--- src/rtl/bcd_timer_pkg.sv ---
// Shared types, seven-segment table and sizing helpers for the BCD timer.
package bcd_timer_pkg;

  typedef logic [3:0] bcd_t;

  // Active-low patterns with bit 0 = segment a ... bit 6 = segment g.
  localparam logic [6:0] SEG_LUT [0:9] = '{
    7'h40, 7'h79, 7'h24, 7'h30, 7'h19,
    7'h12, 7'h02, 7'h78, 7'h00, 7'h10
  };
  localparam logic [6:0] SEG_BLANK = 7'h7f;

  function automatic logic [6:0] seg_decode(bcd_t v);
    if (v <= 4'd9) return SEG_LUT[v];
    return SEG_BLANK;
  endfunction

  function automatic int unsigned presc_width(int unsigned div);
    return (div < 2) ? 1 : $clog2(div);
  endfunction

endpackage

--- src/rtl/bcd_timer_digit.sv ---
// One BCD decade cell: up/down count with carry/borrow out, clear and sanitised load.
module bcd_digit
  import bcd_timer_pkg::*;
(
  input  logic clk,
  input  logic rst_n,
  input  logic step_in,
  input  logic up,
  input  logic clr,
  input  logic load,
  input  bcd_t load_d,
  output bcd_t q,
  output logic carry_out
);

  bcd_t q_q, q_d;

  assign q         = q_q;
  assign carry_out = step_in & (up ? (q_q == 4'd9) : (q_q == 4'd0));

  always_comb begin
    q_d = q_q;
    if (clr) begin
      q_d = 4'd0;
    end else if (load) begin
      q_d = (load_d > 4'd9) ? 4'd0 : load_d;
    end else if (step_in) begin
      if (up) q_d = (q_q == 4'd9) ? 4'd0 : q_q + 4'd1;
      else    q_d = (q_q == 4'd0) ? 4'd9 : q_q - 4'd1;
    end
  end

  always_ff @(posedge clk or negedge rst_n) begin
    if (!rst_n) q_q <= 4'd0;
    else        q_q <= q_d;
  end

endmodule

--- src/rtl/bcd_timer.sv ---
// Prescaled multi-digit BCD up/down timer with wrap pulse and seven-segment outputs.
module bcd_timer
  import bcd_timer_pkg::*;
#(
  parameter int unsigned CLK_HZ  = 50_000_000,
  parameter int unsigned TICK_HZ = 1,
  parameter int unsigned DIGITS  = 4
) (
  input  logic                  CLOCK_50,
  input  logic                  reset_n,
  input  logic                  en,
  input  logic                  clr,
  input  logic                  load,
  input  logic [4*DIGITS-1:0]   load_val,
  input  logic                  up,
  output logic                  tick,
  output logic                  wrap,
  output logic [4*DIGITS-1:0]   bcd,
  output logic [7*DIGITS-1:0]   seg
);

  localparam int unsigned DIV = CLK_HZ / TICK_HZ;
  localparam int unsigned PW  = presc_width(DIV);

  if (DIV < 2 || (CLK_HZ % TICK_HZ) != 0) begin : g_bad_div
    $error("bcd_timer: CLK_HZ/TICK_HZ must be an integer >= 2");
  end
  if (DIGITS < 1 || DIGITS > 8) begin : g_bad_digits
    $error("bcd_timer: DIGITS must be in 1..8");
  end

  logic [PW-1:0] p_q, p_d;
  logic          tick_q, tick_d;
  logic          wrap_q, wrap_d;
  logic          tc;
  logic [DIGITS:0] carry;

  always_comb begin
    tc  = (p_q == PW'(DIV - 1));
    p_d = p_q;
    if (clr || load) p_d = '0;
    else if (en)     p_d = tc ? '0 : p_q + 1'b1;
  end

  // Terminal count only steps the chain when no clear/load pre-empts it.
  assign carry[0] = en & tc & ~clr & ~load;
  assign tick_d   = carry[0];
  assign wrap_d   = carry[DIGITS];

  for (genvar d = 0; d < DIGITS; d++) begin : g_digit
    bcd_digit u_digit (
      .clk       (CLOCK_50),
      .rst_n     (reset_n),
      .step_in   (carry[d]),
      .up        (up),
      .clr       (clr),
      .load      (load),
      .load_d    (load_val[4*d +: 4]),
      .q         (bcd[4*d +: 4]),
      .carry_out (carry[d+1])
    );
  end

  always_ff @(posedge CLOCK_50 or negedge reset_n) begin
    if (!reset_n) begin
      p_q    <= '0;
      tick_q <= 1'b0;
      wrap_q <= 1'b0;
    end else begin
      p_q    <= p_d;
      tick_q <= tick_d;
      wrap_q <= wrap_d;
    end
  end

  assign tick = tick_q;
  assign wrap = wrap_q;

  always_comb begin
    seg = '0;
    for (int i = 0; i < DIGITS; i++) seg[7*i +: 7] = seg_decode(bcd_t'(bcd[4*i +: 4]));
  end

endmodule

--- config.mk ---
export PLATFORM = ihp-sg13g2
export DESIGN_NAME = bcd_timer
export DESIGN_NICKNAME = d
export VERILOG_FILES = /design/src/rtl/bcd_timer_pkg.sv /design/src/rtl/bcd_timer_digit.sv /design/src/rtl/bcd_timer.sv
export SDC_FILE = /design/constraint.sdc
export NUM_CORES = 1
export LEC_CHECK = 0
export BUFFER_PORTS_ARGS = -buffer_cell sg13g2_buf_2
export CAP_MARGIN = 20
export CORE_ASPECT_RATIO = 1.2
export CORE_MARGIN = 35
export CORE_UTILIZATION = 60
export CTS_BUF_LIST = sg13g2_buf_16
export CTS_CLUSTER_DIAMETER = 60
export DETAILED_ROUTE_END_ITERATION = 12
export GPL_TIMING_DRIVEN = 0
export HOLD_SLACK_MARGIN = 0.02
export PLACE_DENSITY_LB_ADDON = 0.2
export SETUP_SLACK_MARGIN = 0.02
export SYNTH_ARGS = -nofsm -noshare
export SYNTH_HDL_FRONTEND = slang
export SYNTH_SLANG_ARGS = --single-unit
--- constraint.sdc ---
create_clock -name CLOCK_50 -period 2.9 [get_ports CLOCK_50]
set_input_delay 0.145 -clock CLOCK_50 [delete_from_list [all_inputs] [get_ports CLOCK_50]]
set_output_delay 0.145 -clock CLOCK_50 [all_outputs]
set_load 0.01 [all_outputs]
Word-level counts from Yosys, hierarchy flattened. Memories as Yosys holds them, arrays and structs flattened. Cells that the tools add are included.

Register bits: 44. Memory bits (read-only): 448. Input bits: 22. Output and inout port bits: 46. Memories kept: 4.

Memories: (no name shown) (words 16, width 7, rd ports 1, clocked after memory_dff 0, write ports 0, RTL line bcd_timer_pkg.sv:14) `if (v <= 4'd9) return SEG_LUT[v];`; (no name shown) (words 16, width 7, rd ports 1, clocked after memory_dff 0, write ports 0, RTL line bcd_timer_pkg.sv:14); (no name shown) (words 16, width 7, rd ports 1, clocked after memory_dff 0, write ports 0, RTL line bcd_timer_pkg.sv:14); (no name shown) (words 16, width 7, rd ports 1, clocked after memory_dff 0, write ports 0, RTL line bcd_timer_pkg.sv:14).

$add $sub $neg: 9. Order comparisons: 12. Equality and inequality tests: 5. Mux-type cells: 55. Bitwise operators: 13. Reduce and logical (&&, ||, !) cells: 10.

Operators by type and width (number): 2-to-1 mux 4 bit (28); 2-to-1 mux 7 bit (16); 2-to-1 mux 26 bit (3); adder 26 x 1 -> 26 bit, second input constant (1); equality test 26 bit, second input constant (1); >= comparator 5 bit, second input constant (4); NOT 4 -> 5 bit (4); adder 4 x 1 -> 4 bit, second input constant (4); equality test 4 bit, second input constant (4); greater-than comparator 4 bit, second input constant (4); less-or-equal comparator 4 bit, second input constant (4); logical NOT 4 bit (4); subtractor 4 x 1 -> 4 bit, second input constant (4); nonzero test 3 bit (4); 2-to-1 mux 1 bit (8); bitwise AND 1 bit (7); NOT 1 bit (2); nonzero test 2 bit (1); logical OR 1 bit (1).

Longest topological paths before layout. Gate-level depths: netlist of run 1.

Word-level depth: 10. Gate-level depth with buffers: 9.

By module. From an unflattened synthesis of run 1, not the netlist that was laid out.

Cell total of the unflattened synthesis: 502. Area total of the unflattened synthesis: 6767.2 sq um.

By module, submodules not included: bcd_timer (times used 1, cells each 282, area each 3719.1 sq um, sequential area each 1371.7 sq um); bcd_digit (times used 4, cells each 55, area each 762.0 sq um, sequential area each 196.0 sq um).

Worst setup path after synthesis of run 1. Ideal clock, no wire load.

Kind: flip-flop to flip-flop. Start point: register p_q[0]. End point: register g_digit[3].u_digit.q_q[3]. Arrival: 1377 ps. Required time: 2781 ps. Path slack: 1404 ps. Cell stages (with the launch flop): 9. Buffers on the path: 2. Clock period less this slack: 1496 ps. Path through: dfrbpq_1 > and4_1 > buf_8 > nand4_1 > nor3_2 > and3_1 > buf_4 > mux2_1 > a21o_1.

Longest elaborated chain between the ends: 8.

Ends and longest elaborated chain: start, declared (RTL line bcd_timer.sv:32) `logic [PW-1:0] p_q, p_d;`; start signal, assigned (RTL line bcd_timer.sv:70) `p_q <= p_d;`; equality test 26 bit (RTL line bcd_timer.sv:39) `tc = (p_q == PW'(DIV - 1));`; bitwise AND 1 bit (3 in a row) (RTL line bcd_timer.sv:46) `assign carry[0] = en & tc & ~clr & ~load;`; bitwise AND 1 bit (3 in a row) (RTL line bcd_timer_digit.sv:19) `assign carry_out = step_in & (up ? (q_q == 4'd9) : (q_q == 4'd0));`; nonzero test 3 bit (no line); end signal, assigned (RTL line bcd_timer_digit.sv:35) `else q_q <= q_d;`; end, declared (RTL line bcd_timer_digit.sv:16) `bcd_t q_q, q_d;`.

No other way between the ends. A chain may end at the register's enable or synchronous reset.

Worst setup path in the final report of run 1. Ends and elaborated chain as after synthesis.

==> results of run 1 <==
-- stage by stage --
step / cells / area [sq um] / setup WS (ps)
after floorplan: 514 / 6510 / 1404
after global placement: 577 / 7082 / 1205
after detailed placement: 615 / 7357 / 1162
after CTS: 628 / 7787 / 1151
after global routing: 628 / 7787 / 1023
final: 628 / 7787 / 1130
-- worst min-delay path by stage --
stage / end / startpoint / slack [ps] / depth (start not counted)
finish: g_digit[3].u_digit.q[0]$_DFFE_PN0P_ / load_val[12] / 160 / 3
global route: g_digit[3].u_digit.q[0]$_DFFE_PN0P_ / load_val[12] / 140 / 3
CTS: g_digit[3].u_digit.q[0]$_DFFE_PN0P_ / load_val[12] / 150 / 3
detailed placement: p_q[11]$_DFFE_PN0P_ / p_q[11]$_DFFE_PN0P_ / 310 / 2
global placement: p_q[23]$_DFFE_PN0P_ / p_q[23]$_DFFE_PN0P_ / 300 / 2
floorplan: g_digit[0].u_digit.q[0]$_DFFE_PN0P_ / reset_n / 240 / 0
-- per-layer routing --
layer / track usage (%) / up-vias / part of all wire, %
Metal4: 0.1462 / 0 / 6.1
Metal5: 0 / - / 0
Metal2: 19.18 / 1902 / 52
Metal3: 10.46 / 201 / 42
Metal1: - / 2036 / -
-- sequential cells by signal, indices dropped and copies added, names as in the netlist --
| signal | cells |
|---|---|
| g_digit.u_digit.q | 16 |
| p_q | 26 |
| tick | 1 |
| wrap | 1 |
-- worst min-delay path: stages --
cell     delay [ps]
buf_2            60
nand3_1          40
o21ai_1          40
-- layout by cell type (no fill, tap or decap), types with 11 or more instances in the layout --
cell / count
a22oi_1: 17
buf_2: 64
xor2_1: 15
o21ai_1: 59
inv_1: 24
nor2_1: 65
nand3_1: 25
buf_1: 80
dfrbpq_1: 44
nand2_1: 44
nand4_1: 11
nand2b_1: 16
nor3_1: 20
a21oi_1: 48
xnor2_1: 13
-- kinds of logic after synthesis --
kind of cell / after synthesis / share of synthesized area [%]
AOI/OAI and AO/OA: 142 / 21.48
xor gates and xnor gates: 28 / 6.244
buffers and inverters: 71 / 8.557
DFF: 44 / 33.11
muxes: 2 / 0.5575
and+or+nand+nor: 227 / 30.05
-- final cells by class --
| type | count | share of cell area, % |
|---|---|---|
| flip-flops and latches | 44 | 27.68 |
| repair buffers | 101 | 10.88 |
| clock buffers | 9 | 5.242 |
| inverters | 20 | 1.398 |
| clock inverters | 4 | 0.2796 |
| plain buffers | 51 | 5.755 |
| multi-input cells | 399 | 48.77 |
-- where the power goes --
| part | switching, mW | total, mW | internal, mW |
|---|---|---|---|
| clock | 0.193 | 0.647 | 0.454 |
| sequential | 0.00613 | 0.847 | 0.840 |
| combinational | 0.182 | 0.297 | 0.116 |
-- cells in the mapped netlist, drive strengths merged (7+ instances only) --
master | count | share of area, %
xor2 | 15 | 3.3
a21o | 10 | 2.0
nand2 | 44 | 4.9
nand3 | 25 | 3.5
nor2 | 66 | 7.4
nand4 | 11 | 1.8
dfrbpq | 44 | 33
nor3 | 21 | 3.0
xnor2 | 13 | 2.9
nor4 | 7 | 1.2
a22oi | 17 | 2.8
or2 | 10 | 1.4
buf | 51 | 6.9
a221oi | 8 | 1.8
nor2b | 9 | 1.3
o21ai | 59 | 8.2
inv | 20 | 1.7
a21oi | 48 | 6.7
nand2b | 16 | 2.2
==> metrics, run 1 <==
number of search-and-repair iterations in the first detailed-routing pass 5; final routed wirelength across all metal layers 16.46 mm; cell at the root of the clock tree buf_16; vias per cell 6.591; max-capacitance violation count 0; vias after detailed routing approximately 4,100; post-route worst hold slack 160.1 ps; wire length on Metal3 6.891 mm; achievable frequency 565.1 MHz; Max Transition Viols Final 0; largest stage delay on the critical path roughly 230 ps; worst reg2reg startpoint p_q[0]$_DFFE_PN0P_; setup-violating endpoint count in the final report 0; sinks on the clock net 44; clock-pin slew reported for the worst setup and hold paths after clock tree synthesis roughly 20 ps; fraction of the cycle the final worst path needs 61.02%; Buffers & Inverters on Critical Path 3; total standard cell area after synthesis ~6500 sq um; Crit Path Max Fanout 8; wire length on Metal2 between 8 and 9 mm; number of max-fanout violations in the final report 0; final hold vios 0; count of yosys warnings during synthesis 1; number of unique standard cell types used by synthesis 31; sequential share of the synthesized area about a third; number of I/O pins between 60 and 70; mean instance size in the synthesized netlist around 13 sq um; worst-case reg-to-reg path depth 9; Sequential Area approximately 2200 sq um; routed wl Metal4 roughly 1.0 mm; count of hold buffers inserted by post-cts repair 0; slowest stage cell on the critical path dfrbpq_1; starting DRC count in detailed routing a little over 400; leakage component of the power between 200 and 250 nW; total die area slightly above 30,000 sq um; synthesized netlist cell count slightly above 500; share of cells above drive strength 1 between 10% and 20%; Arrival @ worst endpoint ~1800 ps; worst setup skew after layout about 5.6 ps; count of filler cells inserted in the layout a little over 500; critical path data required time 2950 ps; Final HPWL DP 12.95 mm; CTS H-tree lvls 3; vertical die dimension between 150 and 200 um; Overflow after GRT 0; largest voltage drop on the vdd net around 2.4 mV; count of buffers added by post-CTS timing repair for setup 0; number of tap cells inserted 0; post-DR wirelength/cell 26.21 um; synthesized netlist net count between 500 and 600; via count of the first global-routing pass between 3,000 and 4,000; most used flip-flop cell after synthesis dfrbpq_1; Hold Path Class input pin to flip-flop; antenna violations before repair 0; horizontal die dimension around 170 um; chain of cells forming the critical path and4_1 -> buf_8 -> nand4_1 -> nor3_2 -> buf_1 -> and3_1 -> buf_4 -> mux2_1 -> a21o_1; Worst Tran Pin Value 428.7 ps; WS Path Type flip-flop to flip-flop; kind of end point of the critical path flip-flop; area of combinational cells with multiple inputs 3798 sq um; total number of nets in the final design ~650; global placement routability congestion approximately 0.54; slew margin rel. 82.90%; largest net degree at the start of global routing 9; TritonCTS Buffers 9; result of the run complete, no violations; Resized Gates After CTS 0; cell row count 29; end of the worst register-to-register path g_digit[3].u_digit.q[3]$_DFFE_PN0P_; area grow syn2layout 19.62%; DR DRC count 0; total power draw 1.791 mW; Critical path origin p_q[0]$_DFFE_PN0P_; share of the core filled with cells about three quarters; global-route wire length before repair between 20 and 30 mm; category of the worst setup path launch point flip-flop; min Tclk post-route around 1800 ps; unrepaired setup endpoints after global routing no; Setup Total Neg Slack 0 ps; Clock Tree Buf Depth 2; power per unit of standard cell area 230.0 nW/um^2; TritonCTS clock tree done; Seq cells post-synth 44; total global-route track usage 7.226%; Detail Route Antenna Nets 0; Starting Density 62.49%; WP depth 9; Setup crit end g_digit[3].u_digit.q[3]$_DFFE_PN0P_; Port Buffers 63; family of cells with the greatest summed delay on the critical path simple AND/OR/NAND/NOR gates; core outline area around 10,000 sq um; Skew-Pair Late Insertion Delay 160 ps; count of antenna diodes in the layout 0; register-to-register setup slack about 1100 ps
No activity file was read; power rests on OpenSTA's default activity.
==> run 2: changes to the inputs <==
Settings changed: CORE_UTILIZATION 60 to 58.
Clock period 2.9 ns to 1.8 ns, I/O delays scaled along.
==> run 2 against run 1 <==
  * Design area grew 0.28%
  * Sequential share of layout area shrank 0.077 points
  * Register-to-register slack lost 1000 ps
  * Combinational power grew 61%
  * Core utilization shrank 0.91 points
  * Wire length shrank 0.22%
  * Die area grew 2.1%
  * Fmax grew 3.7%
  * First-iteration DRC count shrank 17%
  * Critical path depth is the same
  * Global-route usage shrank 0.21 points
  * Sequential cell count is the same
  * Critical path type unchanged
==> metrics, run 2 (same netlist as run 1, synthesis figures left out) <==
Worst Tran Pin Value 345.3 ps (was 428.7 ps); total die area 31,020 sq um (was 30,390 sq um); count of buffers added by post-CTS timing repair for setup 0 (unchanged); vias per cell 6.506 (was 6.591); global-route wire length before repair 25.59 mm (was 25.08 mm); slew margin rel. 86.23% (was 82.90%); max FFs per register 26 (unchanged); min Tclk post-route 1706 ps (was 1770 ps); number of search-and-repair iterations in the first detailed-routing pass 4 (was 5); post-route worst hold slack 111.2 ps (was 160.1 ps); setup-violating endpoint count in the final report 0 (unchanged); worst setup skew after layout 2.581 ps (was 5.625 ps); post-route insts no fill 629 (was 628); number of I/O pins 68 (unchanged); WS Path Type flip-flop to flip-flop (unchanged); total number of nets in the final design 649 (was 648); TritonCTS Buffers 9 (unchanged); count of antenna diodes in the layout 0 (unchanged); result of the run complete, no violations (unchanged); max-capacitance violation count 0 (unchanged); power per unit of standard cell area 369.0 nW/um^2 (was 230.0 nW/um^2); final routed wirelength across all metal layers 16.42 mm (was 16.46 mm); total power draw 2.881 mW (was 1.791 mW); slowest stage cell on the critical path nand4_1 (was dfrbpq_1); sinks on the clock net 44 (unchanged); DR DRC count 0 (unchanged); Port Buffers 63 (unchanged); Cell Count Post-Placement 616 (was 615); Setup Total Neg Slack 0 ps (unchanged); antenna violations before repair 0 (unchanged); critical path data required time 1850 ps (was 2950 ps); clock-pin slew reported for the worst setup and hold paths after clock tree synthesis 20 ps (about the same); number of tap cells inserted 0 (unchanged); wire length on Metal2 8.670 mm (was 8.556 mm); vias after detailed routing 4,092 (was 4,139); kind of end point of the critical path flip-flop (unchanged); area grow syn2layout 19.96% (was 19.62%); commonest non-fill, non-tap cells in the layout buf_1, buf_2, nor2_1 (was buf_1, nor2_1, buf_2); final hold vios 0 (unchanged); achievable frequency 586.1 MHz (was 565.1 MHz); global placement routability congestion 0.5529 (was 0.5402); category of the worst setup path launch point flip-flop (unchanged); Starting Density 61.55% (was 62.49%); unrepaired setup endpoints after global routing no (unchanged); cell row count 29 (unchanged); via count of the first global-routing pass 3,880 (was 3,771); share of cells above drive strength 1 13.83% (was 13.38%); Clock Tree Buf Depth 2 (unchanged); starting DRC count in detailed routing 337 (was 406); Skew-Pair Late Insertion Delay 160 ps (about the same); wire length on Metal3 6.912 mm (was 6.891 mm); largest stage delay on the critical path 250 ps (was 230 ps); Arrival @ worst endpoint 1750 ps (was 1820 ps); leakage component of the power 217.1 nW (was 208.8 nW); register ranked first by flip-flop count p_q (unchanged); vertical die dimension 186.1 um (was 184.1 um); cell at the root of the clock tree buf_16 (unchanged); max layer used Metal4 (unchanged); number of max-fanout violations in the final report 0 (unchanged); largest net degree at the start of global routing 9 (unchanged); largest voltage drop on the vdd net 6.315 mV (was 2.373 mV); core outline area 10,580 sq um (was 10,420 sq um); chain of cells forming the critical path and4_1 -> buf_8 -> nand4_1 -> nor3_2 -> buf_2 -> and3_1 -> buf_4 -> mux2_1 -> a21o_1 (was and4_1 -> buf_8 -> nand4_1 -> nor3_2 -> buf_1 -> and3_1 -> buf_4 -> mux2_1 -> a21o_1); share of the core filled with cells 73.84% (was 74.75%); Crit Path Max Fanout 8 (unchanged); Overflow after GRT 0 (unchanged); routed wl Metal4 838 um (was 1.009 mm); Hold Path Class input pin to flip-flop (unchanged); total global-route track usage 7.012% (was 7.226%); Final HPWL DP 13.00 mm (was 12.95 mm); post-DR wirelength/cell 26.11 um (was 26.21 um); Max Transition Viols Final 0 (unchanged); horizontal die dimension 166.7 um (was 165.1 um); Detail Route Antenna Nets 0 (unchanged); fraction of the cycle the final worst path needs 94.78% (was 61.02%); most frequent standard cell in the layout excluding fill and tap cells buf_1 (unchanged); CTS H-tree lvls 3 (unchanged); TritonCTS clock tree done (unchanged)
## run 2: cell count changes in the layout (fill, tap and decap cells not counted), sizes merged
cell / change
buf: +1
## run 2: timing repair
| item | CTS | global route |
|---|---|---|
| resized for setup | 0 | 3 |
| hold buffers | 0 | 0 |
| setup endpoints to repair | 0 | 4 |
## run 2: metrics by stage
stage | area, sq um | setup slack, ps
2_1_floorplan | 6510 | 303.7
3_3_place_gp | 7082 | 99.12
3_5_place_dp | 7365 | 104.0
4_1_cts | 7795 | 89.61
5_1_grt | 7809 | 23.12
6_report | 7809 | 93.90
## run 2: power by group
| part | total (mW) | switching, mW | internal, mW |
|---|---|---|---|
| sequential | 1.36 | 0.0104 | 1.35 |
| clock | 1.04 | 0.305 | 0.732 |
| combinational | 0.479 | 0.292 | 0.187 |
## run 2: cell type report
cell class,instances,area (sq um)
Buffer,51,448.2
Clock buffer,9,408.2
Clock inverter,4,21.77
Fill cell,521,2767
Inverter,20,108.9
Multi-Input combinational cell,399,3808
Sequential cell,44,2156
Timing Repair Buffer,102,858.2
## run 2: metal layers
| layer | GRT usage (%) | up-vias |
|---|---|---|
| Metal1 | - | 2037 |
| Metal3 | 10.46 | 203 |
| Metal4 | 0.08651 | 0 |
| Metal5 | 0 | - |
| Metal2 | 18.48 | 1852 |
## run 2: worst max-delay path: cells and delay by family, from the launching register on
kind | cells | cell delay [ps]
AO/OA/AOI/OAI | 1 | 110
buffers and inverters | 3 | 350
flip-flops | 1 | 230
multiplexers | 1 | 160
AND/OR/NAND/NOR | 4 | 740
## run 2: path summary, 6_finish.rpt
path / start / cells after the start / slack [ps] / endpoint
worst max-delay path: p_q[0]$_DFFE_PN0P_ / 9 / 90 / g_digit[3].u_digit.q[3]$_DFFE_PN0P_
worst min-delay path: load_val[0] / 3 / 110 / g_digit[0].u_digit.q[0]$_DFFE_PN0P_
worst max register to register: p_q[0]$_DFFE_PN0P_ / 9 / 90 / g_digit[3].u_digit.q[3]$_DFFE_PN0P_
worst min register to register: p_q[15]$_DFFE_PN0P_ / 2 / 320 / p_q[15]$_DFFE_PN0P_
max in group asynchronous: reset_n / 4 / 1080 / p_q[3]$_DFFE_PN0P_
min in group asynchronous: reset_n / 3 / 410 / p_q[21]$_DFFE_PN0P_
==> run 3: changes to the inputs <==
Settings changed: CORE_ASPECT_RATIO 1.2 to 1.4, TNS_END_PERCENT set to 1.
==> run 3 against run 2 <==
  * Hold slack got worse by 46 ps
  * Wire length rose by 1.6%
  * Critical endpoint unchanged
  * Largest cell class unchanged
  * Die area rose by 0.48%
  * Combinational power barely moved
  * Critical path depth rose by 1
  * Setup slack improved by 37 ps
==> metrics, run 3 (same netlist as run 1, synthesis figures left out) <==
routed wl Metal4 1.263 mm (was 838 um); commonest non-fill, non-tap cells in the layout buf_1, nor2_1, buf_2 (was buf_1, buf_2, nor2_1); final routed wirelength across all metal layers 16.69 mm (was 16.42 mm); slew margin rel. 82.97% (was 86.23%); count of filler cells inserted in the layout 534 (was 521); Hold Path Class input pin to flip-flop (unchanged); kind of end point of the critical path flip-flop (unchanged); number of search-and-repair iterations in the first detailed-routing pass 4 (unchanged); worst hold path stage count 2 (was 3); area grow syn2layout 20.09% (was 19.96%); power per unit of standard cell area 369.7 nW/um^2 (was 369.0 nW/um^2); largest stage delay on the critical path 230 ps (was 250 ps); global placement routability congestion 0.5301 (was 0.5529); worst-case reg-to-reg path depth 10 (was 9); total global-route track usage 7.021% (was 7.012%); wire length on Metal3 6.473 mm (was 6.912 mm); clock-pin slew reported for the worst setup and hold paths after clock tree synthesis 20 ps (about the same); vias per cell 6.525 (was 6.506); register-to-register setup slack 130 ps (was 90 ps); Crit Path Max Fanout 8 (unchanged); final hold vios 0 (unchanged); achievable frequency 599.0 MHz (was 586.1 MHz); TritonCTS Buffers 9 (unchanged); leakage component of the power 230.0 nW (was 217.1 nW); starting DRC count in detailed routing 300 (was 337); number of I/O pins 68 (unchanged); Arrival @ worst endpoint 1710 ps (was 1750 ps); Sequential Area 2156 sq um (unchanged); Detail Route Antenna Nets 0 (unchanged); Skew-Pair Late Insertion Delay 160 ps (about the same); max-capacitance violation count 0 (unchanged); unrepaired setup endpoints after global routing no (unchanged); count of hold buffers inserted by post-cts repair 0 (unchanged); cell at the root of the clock tree buf_16 (unchanged); Starting Density 60.28% (was 61.55%); total die area 31,170 sq um (was 31,020 sq um); Buffers & Inverters on Critical Path 4 (was 3); count of antenna diodes in the layout 0 (unchanged); largest net degree at the start of global routing 9 (unchanged); register ranked first by flip-flop count p_q (unchanged); result of the run complete, no violations (unchanged); Max Transition Viols Final 0 (unchanged); cell repeated most along the worst path buf_4; worst setup skew after layout 2.628 ps (was 2.581 ps); chain of cells forming the critical path and4_1 -> buf_8 -> nand4_1 -> buf_4 -> nor3_2 -> buf_2 -> and3_1 -> buf_4 -> mux2_1 -> a21o_1 (was and4_1 -> buf_8 -> nand4_1 -> nor3_2 -> buf_2 -> and3_1 -> buf_4 -> mux2_1 -> a21o_1); category of the worst setup path launch point flip-flop (unchanged); critical path data required time 1840 ps (was 1850 ps); endpoint of the worst hold path g_digit[0].u_digit.q[3]$_DFFE_PN0P_ (was g_digit[0].u_digit.q[0]$_DFFE_PN0P_); horizontal die dimension 159.5 um (was 166.7 um); Worst Tran Pin Value 427.0 ps (was 345.3 ps); Cell Count Post-Placement 615 (was 616); slowest stage cell on the critical path dfrbpq_1 (was nand4_1); core outline area 10,800 sq um (was 10,580 sq um); total number of nets in the final design 650 (was 649); number of max-fanout violations in the final report 0 (unchanged); Final HPWL DP 13.49 mm (was 13.00 mm); Port Buffers 63 (unchanged); fraction of the cycle the final worst path needs 92.74% (was 94.78%); DR DRC count 0 (unchanged); Setup Total Neg Slack 0 ps (unchanged); share of cells above drive strength 1 13.81% (was 13.83%); global-route wire length before repair 25.65 mm (was 25.59 mm); Worst Min Path Start clr (was load_val[0]); max FFs per register 26 (unchanged); Overflow after GRT 0 (unchanged); post-DR wirelength/cell 26.49 um (was 26.11 um); antenna violations before repair 0 (unchanged); vertical die dimension 195.4 um (was 186.1 um); end of the worst register-to-register path g_digit[3].u_digit.q[3]$_DFFE_PN0P_ (unchanged); area of combinational cells with multiple inputs 3798 sq um (was 3808 sq um); post-route insts no fill 630 (was 629); min Tclk post-route 1669 ps (was 1706 ps); setup-violating endpoint count in the final report 0 (unchanged); number of tap cells inserted 0 (unchanged); TritonCTS clock tree done (unchanged); largest voltage drop on the vdd net 6.686 mV (was 6.315 mV); vias after detailed routing 4,111 (was 4,092); family of cells with the greatest summed delay on the critical path simple AND/OR/NAND/NOR gates (unchanged); cell row count 32 (was 29); wire length on Metal2 8.914 mm (was 8.670 mm); CTS H-tree lvls 3 (unchanged); most frequent standard cell in the layout excluding fill and tap cells buf_1 (unchanged); via count of the first global-routing pass 3,753 (was 3,880); WS Path Type flip-flop to flip-flop (unchanged); sinks on the clock net 44 (unchanged); Clock Tree Buf Depth 2 (unchanged); worst reg2reg startpoint p_q[0]$_DFFE_PN0P_ (unchanged)
-- run 3: worst max-delay path by stage --
stage,cells past startpoint,start,slack [ps],end
final,10,p_q[0]$_DFFE_PN0P_,130,g_digit[3].u_digit.q[3]$_DFFE_PN0P_
after global routing,7,p_q[13]$_DFFE_PN0P_,50,g_digit[1].u_digit.q[1]$_DFFE_PN0P_
after CTS,9,p_q[0]$_DFFE_PN0P_,60,g_digit[3].u_digit.q[3]$_DFFE_PN0P_
after detailed placement,9,p_q[0]$_DFFE_PN0P_,40,g_digit[3].u_digit.q[3]$_DFFE_PN0P_
after global placement,8,p_q[0]$_DFFE_PN0P_,50,g_digit[3].u_digit.q[3]$_DFFE_PN0P_
after floorplan,8,p_q[0]$_DFFE_PN0P_,300,g_digit[3].u_digit.q[3]$_DFFE_PN0P_
-- run 3: through the flow --
| step | cell area [sq um] | total power, mW | hold WS (ps) | setup WS [ps] | util (%) |
|---|---|---|---|---|---|
| 2_1_floorplan | 6510 | 1.648 | 187.0 | 303.7 | - |
| 3_3_place_gp | 7082 | 1.823 | 256.5 | 46.96 | 65.57 |
| 3_5_place_dp | 7357 | 1.855 | 229.6 | 41.51 | 68.13 |
| 4_1_cts | 7789 | 2.904 | 55.11 | 59.36 | 72.13 |
| 5_1_grt | 7818 | 2.983 | 53.81 | 53.18 | 72.40 |
| 6_report | 7818 | 2.890 | 64.85 | 130.6 | 72.40 |
-- run 3: timing repair --
| action | 4_1_cts | 5_1_grt |
|---|---|---|
| setup endpoints to repair | 1 | 7 |
| endpoints found under the hold margin | 0 | 0 |
| setup buffers | 0 | 2 |
| gates resized for setup | 1 | 0 |
| pin swaps | 0 | 2 |
-- run 3: routing by layer --
layer	up-vias	GRT usage [%]	share of wire (%)
Metal1	2037	-	-
Metal2	1853	19.65	53
Metal3	219	9.388	39
Metal4	2	0.2103	7.6
Metal5	-	0	0.23
-- run 3: area by class of cell --
type | instances | share of cell area [%]
repair buffers | 103 | 11.23
multi-input cells | 399 | 48.57
clock buffers | 9 | 5.222
plain buffers | 51 | 5.732
clock inverters | 4 | 0.2785
inverters | 20 | 1.392
flip-flops and latches | 44 | 27.57
-- run 3: where the power goes --
group          total (mW)  switching [mW]  internal [mW]
registers            1.36         0.00958           1.35
clock network        1.04           0.312          0.732
logic               0.482           0.296          0.186
total                2.89           0.618           2.27
